**config.mk**
```make
export PLATFORM = asap7
export DESIGN_NAME = pipe_stall_ctrl
export DESIGN_NICKNAME = d
export VERILOG_FILES = /design/src/rtl/pipe_ctrl_pkg.sv /design/src/rtl/pipe_wait_timer.sv /design/src/rtl/pipe_stall_ctrl.sv
export SDC_FILE = /design/constraint.sdc
export NUM_CORES = 1
export LEC_CHECK = 0
export BUFFER_PORTS_ARGS = -buffer_cell BUFx2_ASAP7_75t_R
export CAP_MARGIN = 5
export CELL_PAD_IN_SITES_DETAIL_PLACEMENT = 0
export CELL_PAD_IN_SITES_GLOBAL_PLACEMENT = 1
export CORE_MARGIN = 1.2
export CORE_UTILIZATION = 38
export CORNER = WC
export CTS_CLUSTER_SIZE = 10
export DETAILED_ROUTE_END_ITERATION = 10
export PLACE_DENSITY_LB_ADDON = 0.1
export SLEW_MARGIN = 0
export SYNTH_ARGS = -nofsm -noshare
export SYNTH_HDL_FRONTEND = slang
export SYNTH_HIERARCHICAL = 1
export SYNTH_MINIMUM_KEEP_SIZE = 0
export SYNTH_SLANG_ARGS = --single-unit
export TNS_END_PERCENT = 10
```
**constraint.sdc**
```tcl
# times in ps, capacitances in fF
create_clock -name clock -period 1165 [get_ports clock]
set_input_delay 349.5 -clock clock [delete_from_list [all_inputs] [get_ports clock]]
set_output_delay 349.5 -clock clock [all_outputs]
set_load 2 [all_outputs]
```
**src/rtl/pipe_ctrl_pkg.sv**
```systemverilog
// Shared types and helpers for the pipeline stall controller: FSM encodings,
// the default memory-wait limit, and the hazard / stall-control decode.
package pipe_ctrl_pkg;

    localparam int MAX_WAIT_DEFAULT = 16;

    typedef enum logic [1:0] {
        ST_RUN  = 2'd0,
        ST_WAIT = 2'd1,
        ST_ERR  = 2'd2
    } state_e;

    typedef struct packed {
        logic pc_en;
        logic fd_en;
        logic de_en;
        logic em_en;
        logic de_bubble;
        logic mw_bubble;
    } stall_ctl_t;

    // A load in EX whose destination feeds an ID-stage source cannot be forwarded in time.
    function automatic logic load_use(
        input logic       ewreg,
        input logic       em2reg,
        input logic [4:0] ern,
        input logic [4:0] drs,
        input logic [4:0] drt,
        input logic       use_rs,
        input logic       use_rt
    );
        logic rs_hit;
        logic rt_hit;
        rs_hit = use_rs && (ern == drs);
        rt_hit = use_rt && (ern == drt);
        return ewreg && em2reg && (ern != 5'd0) && (rs_hit || rt_hit);
    endfunction

    // Freeze holds every stage and drains a bubble into MEM/WB; a load-use
    // stall holds PC and IF/ID while ID/EX takes one NOP.
    function automatic stall_ctl_t stall_decode(input logic frz, input logic lu);
        stall_ctl_t c;
        if (frz) begin
            c = '{pc_en: 1'b0, fd_en: 1'b0, de_en: 1'b0, em_en: 1'b0,
                  de_bubble: 1'b0, mw_bubble: 1'b1};
        end else if (lu) begin
            c = '{pc_en: 1'b0, fd_en: 1'b0, de_en: 1'b1, em_en: 1'b1,
                  de_bubble: 1'b1, mw_bubble: 1'b0};
        end else begin
            c = '{pc_en: 1'b1, fd_en: 1'b1, de_en: 1'b1, em_en: 1'b1,
                  de_bubble: 1'b0, mw_bubble: 1'b0};
        end
        return c;
    endfunction

endpackage

```
**src/rtl/pipe_wait_timer.sv**
```systemverilog
// Memory-wait cycle counter: loads 1 on WAIT entry, counts each further WAIT
// cycle, and flags the cycle on which it has reached MAX_WAIT.
module pipe_wait_timer
    import pipe_ctrl_pkg::*;
#(
    parameter int MAX_WAIT = MAX_WAIT_DEFAULT
) (
    input  logic clock,
    input  logic resetn,
    input  logic load_i,
    input  logic inc_i,
    output logic tc_o
);

    localparam int CW = $clog2(MAX_WAIT + 1);

    logic [CW-1:0] count_q;
    logic [CW-1:0] count_d;

    // Idle cycles clear the count so nothing carries into the next access.
    always_comb begin
        count_d = '0;
        if (load_i) begin
            count_d = CW'(1);
        end else if (inc_i) begin
            count_d = count_q + CW'(1);
        end
    end

    always_ff @(posedge clock or negedge resetn) begin
        if (!resetn) begin
            count_q <= '0;
        end else begin
            count_q <= count_d;
        end
    end

    assign tc_o = (count_q == CW'(MAX_WAIT));

endmodule

```
**src/rtl/pipe_stall_ctrl.sv**
```systemverilog
// Pipeline stall/freeze controller: load-use bubbles plus a memory-wait FSM
// with sticky timeout. Optional PIPE_STALL_PERF_EN adds lu_cnt / frz_cnt.
module pipe_stall_ctrl
    import pipe_ctrl_pkg::*;
#(
    parameter int MAX_WAIT = MAX_WAIT_DEFAULT
) (
    input  logic        clock,
    input  logic        resetn,
    input  logic        ewreg,
    input  logic        em2reg,
    input  logic [4:0]  ern,
    input  logic [4:0]  drs,
    input  logic [4:0]  drt,
    input  logic        use_rs,
    input  logic        use_rt,
    input  logic        mreq,
    input  logic        mack,
    output logic        pc_en,
    output logic        fd_en,
    output logic        de_en,
    output logic        em_en,
    output logic        de_bubble,
    output logic        mw_bubble,
    output logic        mem_err,
    output logic [1:0]  state
`ifdef PIPE_STALL_PERF_EN
    ,
    output logic [31:0] lu_cnt,
    output logic [31:0] frz_cnt
`endif
);

    state_e     state_q;
    logic       mem_err_q;
    logic       ack;
    logic       req_pend;
    logic       lu;
    logic       frz;
    logic       tmr_load;
    logic       tmr_inc;
    logic       tmr_tc;
    stall_ctl_t ctl;

    assign ack      = mreq & mack;
    assign req_pend = mreq & ~mack;
    assign lu       = load_use(ewreg, em2reg, ern, drs, drt, use_rs, use_rt);

    // The acknowledge cycle itself releases the freeze, matching a zero-wait hit.
    always_comb begin
        frz = 1'b0;
        case (state_q)
            ST_RUN:  frz = req_pend;
            ST_WAIT: frz = ~ack;
            ST_ERR:  frz = 1'b1;
            default: frz = 1'b0;
        endcase
    end

    assign ctl       = stall_decode(frz, lu);
    assign pc_en     = ctl.pc_en;
    assign fd_en     = ctl.fd_en;
    assign de_en     = ctl.de_en;
    assign em_en     = ctl.em_en;
    assign de_bubble = ctl.de_bubble;
    assign mw_bubble = ctl.mw_bubble;
    assign mem_err   = mem_err_q;
    assign state     = state_q;

    assign tmr_load = (state_q == ST_RUN) & req_pend;
    assign tmr_inc  = (state_q == ST_WAIT) & ~ack & ~tmr_tc;

    pipe_wait_timer #(
        .MAX_WAIT (MAX_WAIT)
    ) u_wait_timer (
        .clock  (clock),
        .resetn (resetn),
        .load_i (tmr_load),
        .inc_i  (tmr_inc),
        .tc_o   (tmr_tc)
    );

    always_ff @(posedge clock or negedge resetn) begin
        if (!resetn) begin
            state_q   <= ST_RUN;
            mem_err_q <= 1'b0;
        end else begin
            case (state_q)
                ST_RUN: begin
                    if (req_pend) begin
                        state_q <= ST_WAIT;
                    end
                end
                ST_WAIT: begin
                    if (ack) begin
                        state_q <= ST_RUN;
                    end else if (tmr_tc) begin
                        state_q   <= ST_ERR;
                        mem_err_q <= 1'b1;
                    end
                end
                ST_ERR: begin
                    state_q   <= ST_ERR;
                    mem_err_q <= 1'b1;
                end
                default: begin
                    state_q   <= ST_RUN;
                    mem_err_q <= 1'b0;
                end
            endcase
        end
    end

`ifdef PIPE_STALL_PERF_EN
    logic [31:0] lu_cnt_q;
    logic [31:0] frz_cnt_q;

    always_ff @(posedge clock or negedge resetn) begin
        if (!resetn) begin
            lu_cnt_q  <= '0;
            frz_cnt_q <= '0;
        end else begin
            if (lu && !frz && (lu_cnt_q != 32'hFFFF_FFFF)) begin
                lu_cnt_q <= lu_cnt_q + 32'd1;
            end
            if (frz && (frz_cnt_q != 32'hFFFF_FFFF)) begin
                frz_cnt_q <= frz_cnt_q + 32'd1;
            end
        end
    end

    assign lu_cnt  = lu_cnt_q;
    assign frz_cnt = frz_cnt_q;
`endif

endmodule

```
==> results of run 1 <==
-- stage by stage --
step	utilization	hold slack, ps
finish	0.566	111
global route	0.566	112
CTS	0.566	109
detailed placement	0.555	109
global placement	0.555	108
floorplan	-	103
-- registers in the layout (all words and copies together) (netlist names) --
name / count
u_wait_timer/count_q: 5
mem_err: 1
state: 2
-- layout by cell type (no fill, tap or decap), types with 2 or more instances in the layout --
cell type	Yosys	routed
XNOR2x1	2	2
DFFASRHQNx1	8	8
AND3x1	6	6
INVx1	6	6
AND2x2	4	4
INVx2	2	2
NAND2x1	2	2
XNOR2x2	9	9
TIEHIx1	2	8
AND4x1	3	3
AO21x1	3	3
BUFx2	2	34
OR2x2	2	2
-- cells by family after synthesis --
group                  share of synthesized area
AO/OA/AOI/OAI                             0.0900
XOR/XNOR                                   0.223
buffers and inverters                     0.0600
flip-flops                                 0.347
other                                     0.0100
AND/OR/NAND/NOR                            0.270
-- cell type report --
cell class | instances | area (um^2)
Fill cell | 133 | 9.48
Multi-Input combinational cell | 43 | 5.10
Sequential cell | 8 | 3.03
Timing Repair Buffer | 31 | 2.26
Tap cell | 34 | 0.991
Inverter | 8 | 0.379
Tie cell | 8 | 0.350
Clock buffer | 3 | 0.219
-- worst paths after layout --
| check | to | slack [ps] |
|---|---|---|
| worst max-delay path | de_bubble | 227 |
| worst min register to register | u_wait_timer/count_q[3]$_DFF_PN0_ | 111 |
| worst min-delay path | u_wait_timer/count_q[3]$_DFF_PN0_ | 111 |
| worst max register to register | u_wait_timer/count_q[3]$_DFF_PN0_ | 809 |
| max in group asynchronous | u_wait_timer/count_q[2]$_DFF_PN0_ | 856 |
| min in group asynchronous | u_wait_timer/count_q[4]$_DFF_PN0_ | 291 |
-- tightest hold or removal path: stages, from the launching register on --
cell and delay [ps]:
DFFASRHQNx1 93, NAND2x1 18, AND3x1 23
-- layer usage --
metal  GRT usage  share of wire  routed length (um)
M2        0.0715           0.31                  52
M3        0.0739           0.44                  73
M4        0.0303           0.13                  21
M5        0.0278           0.11                  19
M6             0              0                   0
M7             0              0                   0
-- power breakdown --
part,leakage [nW],switching (mW),internal [mW]
clock network,2.83,0.00201,0.00204
logic,107,0.00279,0.00382
registers,15.5,0.000742,0.00470
==> impl_metrics.ini, run 1 <==
[outcome]
status = completed

[route]
postRouteAntennaNets = 0
first_pass_iters = 2
wl_per_cell_um = 1.23
drt-initial-drc-count = 8
vias_per_cell = 5.22
drc = 0
vias = 705
routed_wl_um = 166

[synthesis]
async_reset_ff_frac = 1.00
yosysTopAreaCellShare = 0.347
synthTopCellsByArea = DFFASRHQNx1 (35%), XNOR2x2 (17%), AND3x1 (6.0%)
yosysWarningCount = 33
synthCells = 63
synth_most_common_cell = XNOR2x2
ys_seq_area_frac = 0.347
synth.avg_cell_area_um2 = 0.139
yosys_register_bits = 8
synthTopCellsByCount = XNOR2x2 (9), DFFASRHQNx1 (8), AND3x1 (6), INVx1 (6), AND2x2 (4)
syn_area_um2 = 8.75
synth_flop_cell = DFFASRHQNx1
yosysTopAreaCell = DFFASRHQNx1
ys_types = 25

[timing]
slew_headroom = 0.712
setup_viol = 0
rsz0062_at_grt = false
report.final.slew_viol_count = 0
post-route-worst-setup-slack_ps = 227
fmax_mhz = 1070
min_period_ps = 938
worst-slew-pin-transition_ps = 92.2
hold_violations = 0
final.setup.tns_ps = 0
period_share = 0.805
fin_worst_skew_ps = 3.38

[floorplan]
pin_count = 32
rows = 17
initial_utilization = 0.401
die_width_um = 7.20
fp.dieH_um = 7.20
dieArea_um2 = 51.8
core_area_um2 = 21.8

[worst_setup_path]
cp_num_cells = 6
path_delay_family = simple AND/OR/NAND/NOR gates
cp_num_buf_inv = 2
cp-startpoint = ern[4]
path_cells = BUFx2, XNOR2x2, AND4x1, AO32x1, AND3x2, BUFx2
r2r_start = u_wait_timer/count_q[0]$_DFF_PN0_
critPathMaxFanout = 3
worst_path_most_repeated_cell = BUFx2
cp.required_ps = 816
critPathMaxStageDelay_ps = 45
crit_type = in -> out
critPathSlowestCell = AND4x1
arrival_ps = 588
crit_path_end_kind = output pin
worstRegToRegCells = 5
worstSetupStartpointType = primary input

[final_layout]
nets = 126
layout.cells.non_filler = 135
final_cell_area_um2 = 12.3
drive_above_1_share = 0.564
synthToLayoutAreaGrowth_pct = 41.0
antennaDiodeCount = 0

[global_route]
grt_overflow = 0
grt_first_pass_wirelength_um = 259
grt_pass1_vias = 715
grt_max_degree = 9
gr-usage-all-layers = 0.0409

[place]
hpwl_um = 149
dp_cells = 132
placedInstanceArea_um2 = 12.1
port_buffers = 31
dp_slack_ps = 227
gp_routability_congestion = 0.495

[clock_network]
insertion_delay_ps = 54
cts_max_level = 1
cts_setup_buffers = 0
holdBufCountCts = 0
cts_made_buffers = 3
clock-sinks = 8
ctsResizeCount = 0
cts_buffer_depth = 2
cts_tree = built
cts.reportedPaths.clkPinSlew_ps = 23
root_buffer = BUFx2

[power]
p_per_area_mw_per_mm2 = 1320
p_leak_nw = 125
power.total_mw = 0.0162
peakVddDrop_uv = 474

[min_path]
min_from = u_wait_timer/count_q[3]$_DFF_PN0_
min_path_cells = 2
hold_class = reg -> reg

[job]
drv_cap = 0
No activity file was read; power rests on OpenSTA's default activity.
==> inputs of run 2 (changes only) <==
--- a/config.mk
+++ b/config.mk
@@ -10,7 +10,7 @@
 export CELL_PAD_IN_SITES_DETAIL_PLACEMENT = 0
 export CELL_PAD_IN_SITES_GLOBAL_PLACEMENT = 1
 export CORE_MARGIN = 1.2
-export CORE_UTILIZATION = 38
+export CORE_UTILIZATION = 32
 export CORNER = WC
 export CTS_CLUSTER_SIZE = 10
 export DETAILED_ROUTE_END_ITERATION = 10
==> constraint.sdc (replaced) <==
# times in ps, capacitances in fF
create_clock -name clock -period 813 [get_ports clock]
set_input_delay 243.9 -clock clock [delete_from_list [all_inputs] [get_ports clock]]
set_output_delay 243.9 -clock clock [all_outputs]
set_load 2 [all_outputs]
==> run 2 against run 1 <==
Hold slack worse by 1.2 ps. Clock-buffer cell count stayed put. Register-to-register slack worse by 350 ps. Clock skew is 0.23 ps lower. Clock power is 40% higher. Non-clock buffer count stayed put. Via count is 4.7% lower. Total power is 42% higher. Sequential cell count stayed put. Sequential share of layout area is 0.12 points lower. Die area is 12% higher. Worst setup slack worse by 140 ps. Critical endpoint unchanged. Largest cell class unchanged. Highest routed layer unchanged.
==> impl_metrics.ini, run 2 (synthesized netlist as in run 1, its figures left out) <==
[clock_network]
insertion_delay_ps = 54
cts_made_buffers = 3
cts_setup_buffers = 0
cts_tree = built
cts_buffer_depth = 2
cts.reportedPaths.clkPinSlew_ps = 22
cts_max_level = 1
holdBufCountCts = 0
ctsResizeCount = 0
root_buffer = BUFx2
clock-sinks = 8

[floorplan]
fp.dieH_um = 7.63
die_width_um = 7.63
initial_utilization = 0.347
rows = 18
pin_count = 32
dieArea_um2 = 58.2
core_area_um2 = 25.2

[final_layout]
final_common_cell = BUFx2
antennaDiodeCount = 0
drive_above_1_share = 0.564
final_cell_mix = BUFx2 (34), XNOR2x2 (9), DFFASRHQNx1 (8), TIEHIx1 (8)
top_register = u_wait_timer/count_q
largest_reg_flops = 5
synthToLayoutAreaGrowth_pct = 41.7
fillers = 166
nets = 126

[global_route]
grt_overflow = 0
gr-usage-all-layers = 0.0380
grt_max_degree = 9
grt_pass1_vias = 661
grt_first_pass_wirelength_um = 276

[job]
drv_cap = 0

[route]
vias_per_cell = 4.91
first_pass_iters = 2
vias = 672
routed_wl_um = 173
postRouteAntennaNets = 0
drc = 0
drt-initial-drc-count = 4
wl_per_cell_um = 1.26

[outcome]
status = completed

[min_path]
min_path_cells = 2
hold_end = u_wait_timer/count_q[3]$_DFF_PN0_
min_from = u_wait_timer/count_q[3]$_DFF_PN0_
hold_class = reg -> reg

[power]
p_per_area_mw_per_mm2 = 1860
peakVddDrop_uv = 716
power.total_mw = 0.0231
p_leak_nw = 125

[timing]
worst-slew-pin-transition_ps = 87.2
fin_worst_skew_ps = 3.14
hold_violations = 0
setup_viol = 0
min_period_ps = 726
rsz0062_at_grt = false
final.setup.tns_ps = 0
period_share = 0.893
fmax_mhz = 1380
report.final.slew_viol_count = 0
hold_ws_ps = 110
slew_headroom = 0.728

[worst_setup_path]
cp-startpoint = ern[4]
timing.rr.end = u_wait_timer/count_q[2]$_DFF_PN0_
worstSetupStartpointType = primary input
worstRegToRegCells = 5
critPathMaxFanout = 3
crit_path_end_kind = output pin
r2r_slack_ps = 461
crit_type = in -> out
r2r_start = u_wait_timer/count_q[0]$_DFF_PN0_
cp.required_ps = 569
arrival_ps = 482

[place]
port_buffers = 31
hpwl_um = 158
gp_routability_congestion = 0.478
[run 2: how the worst max path moves through the flow]
stage                     end  cells past startpoint
global placement    de_bubble                      6
finish              de_bubble                      6
detailed placement  de_bubble                      6
global route        de_bubble                      6
floorplan               pc_en                      5
CTS                 de_bubble                      6
[run 2: report_power, final]
group	internal, mW	total, mW	switching, mW	leakage [nW]
Combinational	0.00547	0.00960	0.00402	107
Clock	0.00292	0.00570	0.00277	2.83
Sequential	0.00674	0.00775	0.000999	15.5
[run 2: critical path, stage by stage]
cell	delay [ps]
BUFx2	30
XNOR2x2	44
AND4x1	45
AO32x1	45
AND3x2	43
BUFx2	31
[run 2: layer usage]
layer	vias up	routed length, um	global-route usage
M7	-	0	0
M6	0	0	0
M5	0	23	0.0253
M4	18	24	0.0374
M3	43	64	0.0637
M2	335	59	0.0647
M1	276	-	-
[run 2: area by class of cell]
type | instances | area (um^2) | share of cell area
Clock buffer | 3 | 0.219 | 0.0176
Timing Repair Buffer | 31 | 2.26 | 0.182
Multi-Input combinational cell | 43 | 5.10 | 0.412
Tap cell | 36 | 1.05 | 0.0847
Tie cell | 8 | 0.350 | 0.0282
Sequential cell | 8 | 3.03 | 0.245
Inverter | 8 | 0.379 | 0.0306
[run 2: through the flow]
step                instances  utilization  area [um^2]  worst slack (ps)
finish                    137        0.492         12.4              87.3
global route              137        0.492         12.4              79.6
CTS                       137        0.492         12.4              86.4
detailed placement        134        0.483         12.2              86.4
global placement          134        0.483         12.2              87.7
floorplan                  69            -         9.01               111
